This design was run with modified .lib files in place of the original ASAP7 PDK's. Gate delays, capacitances and power were changed (see the excerpt below), so these are not the results of the original ASAP7. The PDK's .lef, .gds and wire RC files are unchanged.

===== src/rtl/flappy_pkg.sv =====
// Shared types and default constants for the flappy-bird physics block.
package flappy_pkg;

  typedef enum logic [1:0] {
    HOLD = 2'd0,
    FLY  = 2'd1,
    DEAD = 2'd2
  } state_e;

  typedef logic signed [7:0] vel_t;

  localparam int unsigned Y_W_DEF      = 7;
  localparam int unsigned Y_MAX_DEF    = 100;
  localparam int unsigned Y_START_DEF  = 50;
  localparam int unsigned GRAVITY_DEF  = 1;
  localparam int unsigned FLAP_VEL_DEF = 6;
  localparam int unsigned V_MAX_DEF    = 8;

endpackage


===== src/rtl/rise_detect.sv =====
// Rising-edge detector: one-cycle pulse on the first cycle a level goes high.
module rise_detect (
  input  logic clk,
  input  logic reset,
  input  logic in,
  output logic pulse
);

  logic in_q;
  logic in_d;

  always_comb begin
    in_d = in;
  end

  always_ff @(posedge clk) begin
    if (reset) begin
      in_q <= 1'b0;
    end else begin
      in_q <= in_d;
    end
  end

  assign pulse = in & ~in_q;

endmodule


===== src/rtl/bird_physics.sv =====
// Bird vertical physics: gravity, flap impulse, floor/ceiling handling, sticky collision.
// Optional BIRD_CEILING_KILL_EN makes a ceiling hit fatal instead of clamping.
module bird_physics
  import flappy_pkg::*;
#(
  parameter int unsigned Y_W      = Y_W_DEF,
  parameter int unsigned Y_MAX    = Y_MAX_DEF,
  parameter int unsigned Y_START  = Y_START_DEF,
  parameter int unsigned GRAVITY  = GRAVITY_DEF,
  parameter int unsigned FLAP_VEL = FLAP_VEL_DEF,
  parameter int unsigned V_MAX    = V_MAX_DEF
) (
  input  logic           clk,
  input  logic           reset,
  input  logic           tick,
  input  logic           flap,
  input  logic           game_enable,
  input  logic           game_reset,
  output logic [Y_W-1:0] bird_y,
  output logic [7:0]     velocity,
  output logic           collision
);

  localparam int unsigned H_W = Y_W + 2;

  localparam logic signed [8:0]     GRAV_W  = 9'(GRAVITY);
  localparam logic signed [8:0]     V_MIN_W = 9'(-int'(V_MAX));
  localparam vel_t                  FLAP_V  = 8'(FLAP_VEL);
  localparam logic signed [H_W-1:0] Y_MAX_H = H_W'(Y_MAX);

  state_e           state_q, state_d;
  logic [Y_W-1:0]   bird_y_q, bird_y_d;
  vel_t             velocity_q, velocity_d;
  logic             collision_q, collision_d;
  logic             pending_q, pending_d;

  logic             flap_pulse;
  logic signed [8:0]     vel_dec;
  vel_t                  vel_next;
  logic signed [H_W-1:0] h_next;

  rise_detect u_flap_edge (
    .clk   (clk),
    .reset (reset),
    .in    (flap),
    .pulse (flap_pulse)
  );

  // Candidate velocity and height for a tick; widened so neither can wrap.
  always_comb begin
    vel_dec  = $signed({velocity_q[7], velocity_q}) - GRAV_W;
    if (pending_q) begin
      vel_next = FLAP_V;
    end else if (vel_dec < V_MIN_W) begin
      vel_next = 8'(V_MIN_W);
    end else begin
      vel_next = 8'(vel_dec);
    end
    h_next = $signed({2'b00, bird_y_q}) + H_W'(vel_next);
  end

  always_comb begin
    state_d     = state_q;
    bird_y_d    = bird_y_q;
    velocity_d  = velocity_q;
    collision_d = collision_q;
    pending_d   = pending_q;

    if (game_reset) begin
      state_d     = HOLD;
      bird_y_d    = Y_W'(Y_START);
      velocity_d  = '0;
      collision_d = 1'b0;
      pending_d   = 1'b0;
    end else begin
      case (state_q)
        HOLD: begin
          if (game_enable) begin
            state_d = FLY;
          end
        end
        FLY: begin
          if (flap_pulse) begin
            pending_d = 1'b1;
          end
          if (tick) begin
            // A flap arriving on the tick cycle is kept for the following tick.
            pending_d  = flap_pulse;
            velocity_d = vel_next;
            bird_y_d   = h_next[Y_W-1:0];
            if (h_next[H_W-1] || (h_next == '0)) begin
              bird_y_d    = '0;
              velocity_d  = '0;
              collision_d = 1'b1;
              state_d     = DEAD;
            end else if (h_next > Y_MAX_H) begin
              bird_y_d   = Y_W'(Y_MAX);
              velocity_d = '0;
`ifdef BIRD_CEILING_KILL_EN
              collision_d = 1'b1;
              state_d     = DEAD;
`else
              collision_d = collision_q;
              state_d     = FLY;
`endif
            end
          end
        end
        DEAD: begin
          state_d = DEAD;
        end
        default: begin
          state_d = HOLD;
        end
      endcase
    end
  end

  always_ff @(posedge clk) begin
    if (reset) begin
      state_q     <= HOLD;
      bird_y_q    <= Y_W'(Y_START);
      velocity_q  <= '0;
      collision_q <= 1'b0;
      pending_q   <= 1'b0;
    end else begin
      state_q     <= state_d;
      bird_y_q    <= bird_y_d;
      velocity_q  <= velocity_d;
      collision_q <= collision_d;
      pending_q   <= pending_d;
    end
  end

  assign bird_y    = bird_y_q;
  assign velocity  = velocity_q;
  assign collision = collision_q;

endmodule

===== config.mk =====
export PLATFORM = asap7
export DESIGN_NAME = bird_physics
export DESIGN_NICKNAME = d
export VERILOG_FILES = /design/src/rtl/flappy_pkg.sv /design/src/rtl/rise_detect.sv /design/src/rtl/bird_physics.sv
export SDC_FILE = /design/constraint.sdc
export NUM_CORES = 1
export LEC_CHECK = 0
export BC_NLDM_LIB_FILES = /design/modified/asap7sc7p5t_AO_RVT_FF_nldm_211120.lib /design/modified/asap7sc7p5t_INVBUF_RVT_FF_nldm_220122.lib /design/modified/asap7sc7p5t_OA_RVT_FF_nldm_211120.lib /design/modified/asap7sc7p5t_SIMPLE_RVT_FF_nldm_211120.lib /design/modified/asap7sc7p5t_SEQ_RVT_FF_nldm_220123.lib
export CAP_MARGIN = 20
export CORE_MARGIN = 1.2
export CORE_UTILIZATION = 37
export CORNER = BC
export CTS_CLUSTER_DIAMETER = 25
export DETAILED_ROUTE_END_ITERATION = 10
export DONT_BUFFER_PORTS = 1
export GPL_TIMING_DRIVEN = 0
export HOLD_SLACK_MARGIN = 5.0
export RECOVER_POWER = 50
export REMOVE_ABC_BUFFERS = 1
export SLEW_MARGIN = 25
export SYNTH_ARGS = -nofsm -noshare
export SYNTH_HDL_FRONTEND = slang
export SYNTH_SLANG_ARGS = --single-unit

===== constraint.sdc =====
# times in ps, capacitances in fF
create_clock -name clk -period 510 [get_ports clk]
set_input_delay 76.5 -clock clk [delete_from_list [all_inputs] [get_ports clk]]
set_output_delay 76.5 -clock clk [all_outputs]
set_load 2 [all_outputs]

===== asap7_excerpts/config.mk =====
# From asap7/config.mk (excerpt)
# A value set with ?= is a default, which the design's own settings replace.
export DONT_USE_CELLS          = *x1p*_ASAP7* *xp*_ASAP7*
export DONT_USE_CELLS          += SDF* ICG*
export MIN_ROUTING_LAYER       ?= M2
export MIN_CLK_ROUTING_LAYER   ?= M4
export MAX_ROUTING_LAYER       ?= M7

===== asap7_excerpts/tech.lef =====
# From asap7/lef/asap7_tech_1x_201209.lef (excerpt)
LAYER M1
  TYPE ROUTING ;
  DIRECTION VERTICAL ;
  PITCH 0.036 ;
  WIDTH 0.018 ;
END M1
LAYER M2
  TYPE ROUTING ;
  DIRECTION HORIZONTAL ;
  WIDTH 0.018 ;
  PITCH 0.045 0.036 ;
END M2
LAYER M3
  TYPE ROUTING ;
  DIRECTION VERTICAL ;
  PITCH 0.036 ;
  WIDTH 0.018 ;
END M3
LAYER M4
  TYPE ROUTING ;
  DIRECTION HORIZONTAL ;
  PITCH 0.048 ;
  WIDTH 0.024 ;
END M4
LAYER M5
  TYPE ROUTING ;
  DIRECTION VERTICAL ;
  PITCH 0.048 ;
  WIDTH 0.024 ;
END M5
LAYER M6
  TYPE ROUTING ;
  DIRECTION HORIZONTAL ;
  PITCH 0.064 ;
  WIDTH 0.032 ;
END M6
LAYER M7
  TYPE ROUTING ;
  DIRECTION VERTICAL ;
  PITCH 0.064 ;
  WIDTH 0.032 ;
  TYPE ROUTING ;
  DIRECTION VERTICAL ;
END M7
# From asap7/lef/asap7sc7p5t_28_R_1x_220121a.lef (excerpt)
SITE asap7sc7p5t
  CLASS CORE ;
  SIZE 0.054 BY 0.270 ;
END asap7sc7p5t

===== asap7_excerpts/setRC.tcl =====
# From asap7/setRC.tcl (excerpt)
# Resistance in kohm and capacitance in fF, per um of wire. Final timing uses extracted values instead.
set_layer_rc -layer M2 -resistance 4.62311E-02 -capacitance 1.84542E-01
set_layer_rc -layer M3 -resistance 3.63251E-02 -capacitance 1.53955E-01
set_layer_rc -layer M4 -resistance 2.03083E-02 -capacitance 1.89434E-01
set_layer_rc -layer M5 -resistance 1.93005E-02 -capacitance 1.71593E-01
set_layer_rc -layer M6 -resistance 1.18619E-02 -capacitance 1.76146E-01
set_layer_rc -layer M7 -resistance 1.25311E-02 -capacitance 1.47030E-01
set_wire_rc -signal -resistance 3.23151E-02 -capacitance 1.73323E-01
set_wire_rc -clock -resistance 5.13971E-02 -capacitance 1.44549E-01

===== asap7_excerpts/modified/cells.lib =====
/* modified .lib (not the original values) */
/* Excerpt of the modified library that the flow read. It holds, for a selection of cell families,
   the type with the most instances after synthesis. It also covers part of the worst setup path
   after synthesis. Some of that path's arcs have their delay table, with only the index points near
   the path's slews and loads. Where several tables fit an arc's edges, the slowest sets its delay;
   tables that set no delay on this path are left out. Further tables are examples, with their first
   few index points only. Units and nominal conditions, the same in each file, are given once. Other
   cells, attributes and tables are omitted. */
/* /design/modified/asap7sc7p5t_AO_RVT_FF_nldm_211120.lib (modified) */
library (asap7sc7p5t_AO_RVT_FF_nldm_211120) {
  delay_model : table_lookup;
  capacitive_load_unit (1,ff);
  leakage_power_unit : "1pW";
  time_unit : "1ps";
  voltage_unit : "1V";
  nom_voltage : 0.77;
  lu_table_template (delay_template_7x7_x1) {
    variable_1 : input_net_transition;
    variable_2 : total_output_net_capacitance;
  }
  power_lut_template (power_template_7x7_x1) {
    variable_1 : input_transition_time;
    variable_2 : total_output_net_capacitance;
  }
  cell (AO32x1_ASAP7_75t_R) {
    area : 0.11664;
    pin (Y) {
      direction : output;
      function : "(A1 * A2 * A3) + (B1 * B2)";
      timing () {
        related_pin : "A3";
        timing_sense : positive_unate;
        timing_type : combinational;
        when : "(A1 * A2 * B1 * !B2)";
        cell_rise (delay_template_7x7_x1) {
          index_1 ("10, 20, 40");
          index_2 ("1.44, 2.88");
          values ( \
            "21.4072, 26.1119", \
            "22.7099, 27.4288", \
            "24.699, 29.4887" \
          );
        }
      }
    }
    pin (A1) {
      direction : input;
      capacitance : 0.57817;
      rise_capacitance : 0.573074;
      fall_capacitance : 0.57817;
    }
    pin (A2) {
      direction : input;
      capacitance : 0.488526;
      rise_capacitance : 0.488526;
      fall_capacitance : 0.485044;
    }
    pin (A3) {
      direction : input;
      capacitance : 0.538146;
      rise_capacitance : 0.538146;
      fall_capacitance : 0.534385;
    }
    pin (B1) {
      direction : input;
      capacitance : 0.505345;
      rise_capacitance : 0.504565;
      fall_capacitance : 0.505345;
    }
    pin (B2) {
      direction : input;
      capacitance : 0.460813;
      rise_capacitance : 0.460813;
      fall_capacitance : 0.455473;
    }
  }
  cell (AOI21x1_ASAP7_75t_R) {
    area : 0.11664;
    leakage_power () {
      value : 64.6341;
    }
    pin (Y) {
      direction : output;
      function : "(!A1 * !B) + (!A2 * !B)";
      internal_power () {
        related_pin : "B";
        when : "(!A1 * !A2)";
        rise_power (power_template_7x7_x1) {
          index_1 ("5, 10");
          index_2 ("0.36, 0.72");
          values ( \
            "0.386512, 0.392203", \
            "0.380007, 0.383165" \
          );
        }
      }
    }
    pin (A1) {
      direction : input;
      capacitance : 1.28938;
      rise_capacitance : 1.27221;
      fall_capacitance : 1.28938;
    }
    pin (A2) {
      direction : input;
      capacitance : 1.13336;
      rise_capacitance : 1.13239;
      fall_capacitance : 1.13336;
    }
    pin (B) {
      direction : input;
      capacitance : 1.29128;
      rise_capacitance : 1.29128;
      fall_capacitance : 1.2887;
    }
  }
}
/* /design/modified/asap7sc7p5t_INVBUF_RVT_FF_nldm_220122.lib (modified) */
library (asap7sc7p5t_INVBUF_RVT_FF_nldm_211120) {
  lu_table_template (delay_template_7x7_x1) {
    variable_1 : input_net_transition;
    variable_2 : total_output_net_capacitance;
  }
  cell (BUFx2_ASAP7_75t_R) {
    area : 0.0729;
    leakage_power () {
      value : 88.7182;
    }
    pin (Y) {
      direction : output;
      function : "A";
      timing () {
        related_pin : "A";
        timing_sense : positive_unate;
        timing_type : combinational;
        cell_rise (delay_template_7x7_x1) {
          index_1 ("5, 10");
          index_2 ("1.44, 2.88, 5.76");
          values ( \
            "12.1913, 14.3885, 18.2846", \
            "13.6562, 15.8478, 19.7462" \
          );
        }
      }
    }
    pin (A) {
      direction : input;
      capacitance : 0.698221;
      rise_capacitance : 0.698221;
      fall_capacitance : 0.697814;
    }
  }
  cell (INVx1_ASAP7_75t_R) {
    area : 0.04374;
    leakage_power () {
      value : 40.1179;
    }
    pin (Y) {
      direction : output;
      function : "!A";
      timing () {
        related_pin : "A";
        timing_sense : negative_unate;
        timing_type : combinational;
        cell_rise (delay_template_7x7_x1) {
          index_1 ("5, 10");
          index_2 ("0.72, 1.44");
          values ( \
            "5.09658, 7.03448", \
            "6.54694, 8.68469" \
          );
        }
      }
    }
    pin (A) {
      direction : input;
      capacitance : 0.670042;
      rise_capacitance : 0.670004;
      fall_capacitance : 0.670042;
    }
  }
}
/* /design/modified/asap7sc7p5t_OA_RVT_FF_nldm_211120.lib (modified) */
library (asap7sc7p5t_OA_RVT_FF_nldm_211120) {
  lu_table_template (delay_template_7x7_x1) {
    variable_1 : input_net_transition;
    variable_2 : total_output_net_capacitance;
  }
  cell (OA21x2_ASAP7_75t_R) {
    area : 0.10206;
    leakage_power () {
      value : 87.6108;
    }
    pin (Y) {
      direction : output;
      function : "(A1 * B) + (A2 * B)";
      timing () {
        related_pin : "A2";
        timing_sense : positive_unate;
        timing_type : combinational;
        cell_rise (delay_template_7x7_x1) {
          index_1 ("10, 20, 40");
          index_2 ("1.44, 2.88");
          values ( \
            "18.9156, 21.81", \
            "22.0234, 24.9104", \
            "26.2754, 29.2377" \
          );
        }
      }
    }
    pin (A1) {
      direction : input;
      capacitance : 0.624541;
      rise_capacitance : 0.616221;
      fall_capacitance : 0.624541;
    }
    pin (A2) {
      direction : input;
      capacitance : 0.654975;
      rise_capacitance : 0.654975;
      fall_capacitance : 0.654905;
    }
    pin (B) {
      direction : input;
      capacitance : 0.642684;
      rise_capacitance : 0.642684;
      fall_capacitance : 0.635545;
    }
  }
}
/* /design/modified/asap7sc7p5t_SIMPLE_RVT_FF_nldm_211120.lib (modified) */
library (asap7sc7p5t_SIMPLE_RVT_FF_nldm_250407) {
  lu_table_template (delay_template_7x7) {
    variable_1 : input_net_transition;
    variable_2 : total_output_net_capacitance;
  }
  power_lut_template (power_template_7x7) {
    variable_1 : input_transition_time;
    variable_2 : total_output_net_capacitance;
  }
  cell (AND2x2_ASAP7_75t_R) {
    area : 0.08748;
    cell_leakage_power : 95.959;
    leakage_power () {
      value : 95.959;
    }
    pin (Y) {
      direction : output;
      function : "(A * B)";
      timing () {
        related_pin : "A";
        timing_sense : positive_unate;
        timing_type : combinational;
        cell_fall (delay_template_7x7) {
          index_1 ("10, 20");
          index_2 ("1.44, 2.88, 5.76");
          values ( \
            "26.0539, 29.6188, 35.6857", \
            "31.3088, 34.8755, 40.9489" \
          );
        }
      }
    }
    pin (A) {
      direction : input;
      capacitance : 0.803048;
      rise_capacitance : 0.803048;
      fall_capacitance : 0.787015;
    }
    pin (B) {
      direction : input;
      capacitance : 0.819356;
      rise_capacitance : 0.818117;
      fall_capacitance : 0.819356;
    }
  }
  cell (FAx1_ASAP7_75t_R) {
    area : 0.20412;
    pin (CON) {
      direction : output;
      function : "(!A * !B) + (!A * !CI) + (!B * !CI)";
      timing () {
        related_pin : "CI";
        timing_sense : negative_unate;
        timing_type : combinational;
        when : "(!A * B)";
        cell_rise (delay_template_7x7) {
          index_1 ("20, 40, 80");
          index_2 ("0.72, 1.44, 2.88");
          values ( \
            "19.4205, 23.6214, 31.8656", \
            "24.8806, 29.989, 38.7235", \
            "32.237, 38.9365, 50.2413" \
          );
        }
      }
    }
    pin (SN) {
      direction : output;
      function : "(A * B * !CI) + (A * !B * CI) + (!A * B * CI) + (!A * !B * !CI)";
    }
    pin (A) {
      direction : input;
      capacitance : 2.39064;
      rise_capacitance : 2.39064;
      fall_capacitance : 2.38844;
    }
    pin (B) {
      direction : input;
      capacitance : 2.62312;
      rise_capacitance : 2.61929;
      fall_capacitance : 2.62312;
    }
    pin (CI) {
      direction : input;
      capacitance : 1.93201;
      rise_capacitance : 1.92938;
      fall_capacitance : 1.93201;
    }
  }
  cell (MAJx2_ASAP7_75t_R) {
    area : 0.13122;
    cell_leakage_power : 153.564;
    leakage_power () {
      value : 153.564;
    }
    pin (Y) {
      direction : output;
      function : "(A * B) + (A * C) + (B * C)";
    }
    pin (A) {
      direction : input;
      capacitance : 0.772304;
      rise_capacitance : 0.772304;
      fall_capacitance : 0.771946;
    }
    pin (B) {
      direction : input;
      capacitance : 1.46332;
      rise_capacitance : 1.45039;
      fall_capacitance : 1.46332;
    }
    pin (C) {
      direction : input;
      capacitance : 1.26016;
      rise_capacitance : 1.25718;
      fall_capacitance : 1.26016;
    }
  }
  cell (NAND2x1_ASAP7_75t_R) {
    area : 0.08748;
    cell_leakage_power : 47.4648;
    leakage_power () {
      value : 47.4648;
    }
    pin (Y) {
      direction : output;
      function : "(!A) + (!B)";
      timing () {
        related_pin : "A";
        timing_sense : negative_unate;
        timing_type : combinational;
        cell_rise (delay_template_7x7) {
          index_1 ("5, 10, 20");
          index_2 ("0.72, 1.44");
          values ( \
            "12.8732, 16.197", \
            "15.594, 18.9376", \
            "20.4085, 24.3869" \
          );
        }
      }
    }
    pin (A) {
      direction : input;
      capacitance : 1.11135;
      rise_capacitance : 1.11135;
      fall_capacitance : 1.07667;
    }
    pin (B) {
      direction : input;
      capacitance : 1.11297;
      rise_capacitance : 1.11131;
      fall_capacitance : 1.11297;
    }
  }
  cell (NOR2x1_ASAP7_75t_R) {
    area : 0.08748;
    cell_leakage_power : 66.057;
    leakage_power () {
      value : 66.057;
    }
    pin (Y) {
      direction : output;
      function : "(!A * !B)";
      timing () {
        related_pin : "A";
        timing_sense : negative_unate;
        timing_type : combinational;
        cell_rise (delay_template_7x7) {
          index_1 ("5, 10, 20");
          index_2 ("0.72, 1.44");
          values ( \
            "9.06105, 11.5838", \
            "10.6886, 13.2919", \
            "12.7854, 15.8892" \
          );
        }
      }
    }
    pin (A) {
      direction : input;
      capacitance : 1.24196;
      rise_capacitance : 1.20013;
      fall_capacitance : 1.24196;
    }
    pin (B) {
      direction : input;
      capacitance : 1.25878;
      rise_capacitance : 1.25878;
      fall_capacitance : 1.25654;
    }
  }
  cell (OR2x2_ASAP7_75t_R) {
    area : 0.08748;
    cell_leakage_power : 112.139;
    leakage_power () {
      value : 112.139;
    }
    pin (Y) {
      direction : output;
      function : "(A) + (B)";
    }
    pin (A) {
      direction : input;
      capacitance : 0.545413;
      rise_capacitance : 0.533435;
      fall_capacitance : 0.545413;
    }
    pin (B) {
      direction : input;
      capacitance : 0.54344;
      rise_capacitance : 0.54344;
      fall_capacitance : 0.542897;
    }
  }
  cell (OR4x1_ASAP7_75t_R) {
    area : 0.10206;
    pin (Y) {
      direction : output;
      function : "(A) + (B) + (C) + (D)";
      timing () {
        related_pin : "B";
        timing_sense : positive_unate;
        timing_type : combinational;
        cell_fall (delay_template_7x7) {
          index_1 ("10, 20");
          index_2 ("1.44, 2.88");
          values ( \
            "28.9394, 33.8754", \
            "31.1792, 36.1176" \
          );
        }
      }
    }
    pin (A) {
      direction : input;
      capacitance : 0.624084;
      rise_capacitance : 0.624084;
      fall_capacitance : 0.622611;
    }
    pin (B) {
      direction : input;
      capacitance : 0.582963;
      rise_capacitance : 0.572037;
      fall_capacitance : 0.582963;
    }
    pin (C) {
      direction : input;
      capacitance : 0.581717;
      rise_capacitance : 0.569683;
      fall_capacitance : 0.581717;
    }
    pin (D) {
      direction : input;
      capacitance : 0.598921;
      rise_capacitance : 0.585836;
      fall_capacitance : 0.598921;
    }
  }
  cell (XNOR2x2_ASAP7_75t_R) {
    area : 0.16038;
    cell_leakage_power : 157.452;
    leakage_power () {
      value : 157.452;
    }
    pin (Y) {
      direction : output;
      function : "(A * B) + (!A * !B)";
      timing () {
        related_pin : "B";
        timing_sense : negative_unate;
        timing_type : combinational;
        when : "!A";
        cell_fall (delay_template_7x7) {
          index_1 ("10, 20, 40");
          index_2 ("1.44, 2.88");
          values ( \
            "26.0177, 28.6332", \
            "27.9471, 30.5639", \
            "30.6164, 33.2092" \
          );
        }
      }
      internal_power () {
        related_pin : "B";
        rise_power (power_template_7x7) {
          index_1 ("5, 10, 20");
          index_2 ("1.44, 2.88");
          values ( \
            "0.93532, 0.95008", \
            "0.926385, 0.940262", \
            "0.920968, 0.935123" \
          );
        }
      }
    }
    pin (A) {
      direction : input;
      capacitance : 1.07142;
      rise_capacitance : 1.06507;
      fall_capacitance : 1.07142;
    }
    pin (B) {
      direction : input;
      capacitance : 1.0042;
      rise_capacitance : 1.0042;
      fall_capacitance : 0.909035;
    }
  }
}
/* /design/modified/asap7sc7p5t_SEQ_RVT_FF_nldm_220123.lib (modified) */
library (asap7sc7p5t_SEQ_RVT_FF_nldm_220123) {
  lu_table_template (delay_template_7x7) {
    variable_1 : input_net_transition;
    variable_2 : total_output_net_capacitance;
  }
  power_lut_template (passive_power_template_7x1) {
    variable_1 : input_transition_time;
  }
  cell (DFFHQNx1_ASAP7_75t_R) {
    area : 0.2916;
    leakage_power () {
      value : 170.289;
    }
    pin (QN) {
      direction : output;
      function : "IQN";
      timing () {
        related_pin : "CLK";
        timing_sense : non_unate;
        timing_type : rising_edge;
        cell_fall (delay_template_7x7) {
          index_1 ("5, 10");
          index_2 ("5.76, 11.52, 23.04");
          values ( \
            "51.9383, 67.1592, 95.2343", \
            "53.5126, 68.7184, 96.8103" \
          );
        }
      }
    }
    pin (CLK) {
      direction : input;
      capacitance : 0.579431;
      rise_capacitance : 0.574368;
      fall_capacitance : 0.579431;
      internal_power () {
        when : "(!D * !QN)";
        fall_power (passive_power_template_7x1) {
          index_1 ("5, 10");
          values ( \
            "0.620447, 0.615439" \
          );
        }
      }
    }
    pin (D) {
      direction : input;
      capacitance : 0.689698;
      rise_capacitance : 0.689698;
      fall_capacitance : 0.687374;
    }
    ff (IQN,IQNN) {
      clocked_on : "CLK";
      next_state : "!D";
    }
  }
}

# results with the modified .lib
# Word level (Yosys, flattened, before mapping)

Cells that the tools add are included.

Bits in registers: 20
Bits in latches: 0
Memory bits (writable): 0
Memory bits (read-only): 0
Bits of input ports: 6
Output and inout port bits: 16
Logic and storage cells: 39
Memories: 0

$add $sub $neg: 2
$mul: 0
Divide/modulo/power cells: 0
$lt $le $gt $ge: 2
Equality and inequality tests: 5
Shift operators: 0
Muxes and demuxes: 13
Bitwise logic cells: 2
Reduce and logical (&&, ||, !) cells: 9

Operators by type and width:

| operator                                                   | number |
|---|---|
| 2-to-1 mux 8 bit                                           | 4 |
| 2-to-1 mux 7 bit                                           | 2 |
| adder 8 x 8 -> 9 bit                                       | 1 |
| > comparator 9 x 8 -> 1 bit, second input constant         | 1 |
| logical NOT 9 bit                                          | 1 |
| less-than comparator 9 x 4 -> 1 bit, second input constant | 1 |
| subtractor 8 x 2 -> 9 bit, second input constant           | 1 |
| 2-to-1 mux 2 bit                                           | 4 |
| case mux 2 bit (3 select lines)                            | 1 |
| AND reduction 3 bit                                        | 2 |
| inequality test 2 bit, second input constant               | 2 |
| AND reduction 2 bit                                        | 2 |
| inequality test 3 bit, second input constant               | 1 |
| equality test 2 x 1 -> 1 bit, second input constant        | 1 |
| equality test 2 bit, second input constant                 | 1 |
| logical NOT 2 bit                                          | 1 |
| 2-to-1 mux 1 bit                                           | 2 |
| nonzero test 2 bit                                         | 1 |
| OR reduction 2 bit                                         | 1 |
| bitwise AND 1 bit                                          | 1 |
| logical OR 1 bit                                           | 1 |
| NOT 1 bit                                                  | 1 |

# Depth between registers and ports, before layout

Depth after elaboration: 10
Gate-level depth with buffers: 16
Mapped depth without buffers: 13

# Cells and area by module

From an unflattened synthesis, not the netlist that was laid out.

Cell total of the unflattened synthesis: 190
Area, all modules: 23.401 um^2

Modules (own cells, without submodules):

| module       | times used | cells each | area each (um^2) | seq. area each (um^2) |
|---|---|---|---|---|
| bird_physics | 1          | 186        | 22.759           | 5.540 |
| rise_detect  | 1          | 4          | 0.642            | 0.292 |

# Worst setup path after synthesis

No wires, ideal clock.

Path type: reg-to-reg
Start point: reg velocity_q[2], in the netlist velocity[2]
End point: reg collision_q, in the netlist collision
Arrival time: 446.5 ps
Required time: 494.3 ps
Slack: 47.9 ps
Cell stages (with the launch flop): 14
Period minus slack after synthesis: 462.1 ps
Cell sequence: DFFHQNx1 > AND3x4 > OR4x1 > AND2x2 > FAx1 > OA22x2 > OA31x2 > AO21x1 > XNOR2x2 > XNOR2x2 > AND5x2 > AO32x1 > AND3x1 > OA21x2

Word-level cells in the longest chain between the ends: 8

RTL lines:

| item                                | line                | source |
|---|---|---|
| start: declaration                  | bird_physics.sv:33  | `vel_t velocity_q, velocity_d;` |
| start signal: assignment            | bird_physics.sv:129 | `velocity_q <= velocity_d;` |
| subtractor 8 x 2 -> 9 bit *         | bird_physics.sv:51  | `vel_dec = $signed({velocity_q[7], velocity_q}) - GRAV_W;` |
| less-than comparator 9 x 4 -> 1 bit | bird_physics.sv:54  | `end else if (vel_dec < V_MIN_W) begin` |
| 2-to-1 mux 8 bit *                  | bird_physics.sv:54  |  |
| 2-to-1 mux 8 bit *                  | bird_physics.sv:52  | `if (pending_q) begin` |
| adder 8 x 8 -> 9 bit *              | bird_physics.sv:59  | `h_next = $signed({2'b00, bird_y_q}) + H_W'(vel_next);` |
| logical NOT 9 bit                   | bird_physics.sv:91  | `if (h_next[H_W-1] \|\| (h_next == '0)) begin` |
| logical OR 1 bit *                  | bird_physics.sv:91  |  |
| AND reduction 3 bit (no line) *     | -                   |  |
| end signal: assignment              | bird_physics.sv:130 | `collision_q <= collision_d;` |
| end: declaration                    | bird_physics.sv:34  | `logic collision_q, collision_d;` |

Every way passes the cells marked *; elsewhere a longest branch is shown, timed or not.
A chain may end at the register's enable or synchronous reset.

# Final worst setup path

Start point: reg velocity_q[0], in the netlist velocity[0]
End point: reg bird_y_q[0], in the netlist bird_y[0]

Word-level cells in the longest chain between the ends: 8
Elaborated cells on any way between the ends: 10

RTL lines:

| item                                                             | line                                   | source |
|---|---|---|
| subtractor 8 x 2 -> 9 bit *                                      | bird_physics.sv:51                     |  |
| less-than comparator 9 x 4 -> 1 bit                              | bird_physics.sv:54                     |  |
| 2-to-1 mux 8 bit *                                               | bird_physics.sv:54                     |  |
| 2-to-1 mux 8 bit *                                               | bird_physics.sv:52                     |  |
| adder 8 x 8 -> 9 bit *                                           | bird_physics.sv:59                     |  |
| > comparator 9 x 8 -> 1 bit or logical NOT 9 bit (tied branches) | bird_physics.sv:96, bird_physics.sv:91 |  |
| 2-to-1 mux 7 bit or logical OR 1 bit (tied branches)             | bird_physics.sv:96, bird_physics.sv:91 |  |
| 2-to-1 mux 7 bit *                                               | bird_physics.sv:91                     |  |
| end signal: assignment                                           | bird_physics.sv:122                    | `bird_y_q <= Y_W'(Y_START);` |
| end signal: assignment                                           | bird_physics.sv:128                    | `bird_y_q <= bird_y_d;` |
| end: declaration                                                 | bird_physics.sv:32                     | `logic [Y_W-1:0] bird_y_q, bird_y_d;` |

Marked as above.

# The excerpt's cells in the synthesized netlist

Instances and area:

| cell                          | number | area (um^2) |
|---|---|---|
| INVx1                         | 24     | 1.050 |
| DFFHQNx1                      | 20     | 5.832 |
| AOI21x1                       | 15     | 1.750 |
| XNOR2x2                       | 14     | 2.245 |
| OR2x2                         | 13     | 1.137 |
| AND2x2                        | 10     | 0.875 |
| NAND2x1                       | 9      | 0.787 |
| OA21x2                        | 8      | 0.816 |
| BUFx2                         | 8      | 0.583 |
| MAJx2                         | 5      | 0.656 |
| OR4x1                         | 5      | 0.510 |
| NOR2x1                        | 5      | 0.437 |
| AO32x1                        | 3      | 0.350 |
| FAx1                          | 1      | 0.204 |
| types not in the excerpt (27) | 73     | 9.185 |
| total                         | 213    | 26.419 |

# Slew, load and delay along the worst setup path after synthesis

No wires, ideal clock.

Path type: reg-to-reg
Launch clock arrival: 0.0 ps

Arc by arc:

| cell     | arc     | edge in and out | input slew (ps) | fanout | load (fF) | arc delay (ps) | output arrival (ps) |
|---|---|---|---|---|---|---|---|
| DFFHQNx1 | CLK->QN | rise->fall      | 0.0             | 6      | 6.80      | 53.1           | 53.1 |
| AND3x4   | C->Y    | fall->fall      | 44.3            | 5      | 4.25      | 53.5           | 106.6 |
| OR4x1    | B->Y    | fall->fall      | 17.8            | 2      | 2.08      | 32.9           | 139.5 |
| AND2x2   | A->Y    | fall->fall      | 18.0            | 3      | 3.86      | 35.9           | 175.4 |
| FAx1     | CI->CON | fall->rise      | 20.7            | 3      | 2.08      | 27.5           | 202.9 |
| OA22x2   | B1->Y   | rise->rise      | 45.4            | 1      | 0.56      | 24.9           | 227.8 |
| OA31x2   | B1->Y   | rise->rise      | 7.8             | 1      | 0.66      | 23.1           | 250.9 |
| AO21x1   | A2->Y   | rise->rise      | 8.9             | 2      | 2.26      | 19.0           | 269.9 |
| XNOR2x2  | B->Y    | rise->fall      | 17.3            | 1      | 0.91      | 26.5           | 296.3 |
| XNOR2x2  | B->Y    | fall->rise      | 7.6             | 3      | 3.21      | 24.0           | 320.3 |
| AND5x2   | B->Y    | rise->rise      | 14.7            | 3      | 2.74      | 46.7           | 367.0 |
| AO32x1   | A3->Y   | rise->rise      | 25.3            | 2      | 2.11      | 25.4           | 392.5 |
| AND3x1   | C->Y    | rise->rise      | 18.9            | 2      | 1.31      | 33.2           | 425.7 |
| OA21x2   | A2->Y   | rise->rise      | 21.3            | 1      | 0.69      | 20.8           | 446.5 |

Arrival time: 446.5 ps
Required time: 494.3 ps
Slack: 47.9 ps

# results with the modified .lib
==> results by group <==
Synthesis
  – Syn avg cell area: 0.1240 um2
  – Ys Warns: 1
  – Main synth FF type: DFFHQNx1
  – Adder-Cell Fraction of Synth Area: 0.03256
  – Seq cells post-synth: 20
  – XOR/XNOR Fraction of Synth Area: 0.09106
  – Compound-cell area share of the yosys netlist: 0.2450
  – Synth Instances: 213
  – Largest family of logic cells by synthesized area: simple AND/OR/NAND/NOR gates
  – Post-synth ARST share: 0
  – Simple-gate share of the synthesized area: 0.3251
  – Post-Syn Area: 26.42 um2
  – Cell variety after synth: 41
  – Sequential element share of the synthesized area: 0.2208

Clocking
  – Worst-case clock buffer depth: 2
  – Worst-skew pair later-pin latency: 35 ps
  – Htree depth: 1
  – Total CTS buffers: 3
  – Register clock-pin slew on the reported worst setup and hold paths: 29 ps
  – CTS tree: built
  – Clock Tree Root: BUFx2
  – CTS sink count: 20

Global routing
  – Routing usage on M3: 0.09400
  – Largest net degree at the start of global routing: 18
  – GR Overflow Total: 0
  – Vias in the first global route: 1703
  – Total track usage: 0.05383
  – GR peak layer: M2
  – M2 Usage GRT: 0.1346
  – GR Util M4: 0.02227
  – First-pass GRT wire length: 836 um

Detailed routing
  – ANT nets after route: 0
  – Via Count: 1872
  – WL final: 532 um
  – Vias/cell: 7.091
  – Drt wl/cell: 2.015 um
  – 1st-iter DRT viols: 82
  – Drc violations: 0
  – Total iterations of the first detailed-routing run: 3

Job
  – Max-Cap Viols: 0

Timing
  – Worst-Margin Slew: 145.4 ps
  – Max-slew headroom: 0.5455
  – Max Clock Freq: 2.010 GHz
  – Slew Viols, Final: 0
  – Final period util: 0.9753
  – Hold Vio Cnt, Final: 0
  – Clk_skew: 3.490 ps
  – Final min period: 497.4 ps
  – Fin Setup TNS: 0 ps
  – RSZ-0062 raised after global routing: false
  – Final setup viols: 0

Worst setup path
  – Critical path startpoint category: flip-flop
  – Critical Path Sink Type: flip-flop
  – Crit path kind: flip-flop to flip-flop
  – Worst path arrival time: 522 ps
  – Crit Path Max Fanout: 12
  – WP data required: 534 ps

Pwr
  – P_leak: 0.01829 uW
  – Peak VDD IR: 1.262 mV
  – Power Total: 148.1 uW
  – Pwr dens: 5400 nW/um2

Placed design
  – PortBufs: 0
  – Number of placed cells counting well taps: 260
  – Final GP Congestion: 0.5530
  – Detail Placement HPWL: 402.6 um
  – Instance area at placement: 27.03 um2

Floorplanning
  – Ports: 22
  – Core area: 67.80 um2
  – Site row count: 30
  – Die W: 10.85 um
  – Initial core utilization: 0.3897
  – Die ar.: 117.7 um2
  – Die Ht: 10.85 um

Final layout
  – Area grow syn2layout: 3.808%
  – Share of layout cells above drive strength 1: 0.3529
  – Non-filler cells, final: 264
  – Diode count: 0
  – Final Core Density: 0.4045
  – Nets: 212
  – Fin area: 27.43 um2

Outcome
  – Status: complete, no violations

Hold path
  – HP Class: primary input to flip-flop
==> final timing paths <==
| kind | start | endpoint | slack, ps | cells after the start |
|---|---|---|---|---|
| setup / recovery | velocity[0]$_SDFFE_PP0P_ | bird_y[0]$_SDFFE_PP0P_ | 13 | 13 |
| setup reg to reg | velocity[0]$_SDFFE_PP0P_ | bird_y[0]$_SDFFE_PP0P_ | 13 | 13 |
| hold / removal | flap | u_flap_edge.in_q$_SDFF_PP0_ | 47 | 1 |
| hold reg to reg | state_q[1]$_SDFFE_PP0P_ | state_q[0]$_SDFFE_PP0P_ | 52 | 2 |
==> through the flow <==
step	setup WS [ps]	hold slack, ps
after floorplan	32.07	47.65
after global placement	0.6481	50.73
after detailed placement	2.689	50.33
after CTS	5.094	46.16
after global routing	3.122	45.10
final	12.59	46.68
==> repair_timing <==
action | 4_1_cts | 5_1_grt
hold buffers | 0 | 0
gates resized for setup | 1 | 1
setup buffers | 0 | 0
setup endpoints to repair | 1 | 3
==> power breakdown <==
group	internal, uW	switching (uW)
Sequential	51.4	2.29
Clock	11.3	21.5
Combinational	26.8	34.9
Total	89.5	58.6
==> layout by cell type (no fill, tap or decap), drive strengths merged, types with 2 or more instances in the layout <==
master and n:
OR4 5, AO32 3, MAJ 5, DFFHQN 20, OA21 8, OAI21 7, AND2 11, XNOR2 14
AO21 7, NOR2 5, AND4 4, NAND2 9, AND3 6, AND5 3, OA31 2, NAND3 2
NOR3 2, INV 25, AOI21 15, OR2 13, BUF 4, OA211 4, OR5 11, OR3 10
==> area by class of cell <==
type	count	area, um2
fill	366	40.37
multi-input combinational	155	18.33
sequential	20	5.861
tap	60	1.750
inverter	25	1.094
clock buffer	4	0.3937
==> logic make-up after synthesis <==
logic type | Yosys count
compound gates | 53
xor+xnor | 15
fa+ha+maj | 6
buf+inv | 38
flops | 20
simple gates | 81
==> cell usage after synthesis (3+ instances only) <==
cell type  count  area share
AND4x1         4       0.015
OAI21x1        7       0.031
AND3x1         5       0.017
OR3x1          9       0.030
OA21x2         8       0.031
OR2x2         13       0.043
NOR2x1         5       0.017
DFFHQNx1      20        0.22
BUFx3          3      0.0099
AND2x2        10       0.033
XNOR2x2       14       0.085
OR5x1         11       0.049
AO21x1         7       0.023
OA211x2        4       0.018
AO32x1         3       0.013
OR4x1          5       0.019
MAJx2          5       0.025
INVx1         24       0.040
AOI21x1       15       0.066
BUFx2          8       0.022
NAND2x1        9       0.030
==> registers in the layout, indices dropped and copies added (netlist names) <==
| name | count |
|---|---|
| u_flap_edge.in_q | 1 |
| state_q | 2 |
| velocity | 8 |
| bird_y | 7 |
| pending_q | 1 |
| collision | 1 |
==> critical path, cell delays in order, from the launching register on <==
cell,delay (ps)
DFFHQNx2,70
AND3x4,51
OR4x1,34
AND2x2,38
FAx1,33
OA22x2,26
OA31x2,24
AO21x1,20
XNOR2x2,24
XNOR2x2,29
AND5x2,37
AND2x4,34
OR5x1,38
NAND3x1,23
==> routing by layer <==
metal,vias up,wire length [um]
M1,738,-
M2,1037,229
M3,89,234
M4,8,58
M5,0,10
M6,0,0
M7,-,0
Note: power is estimated with default switching activity, not from simulation.
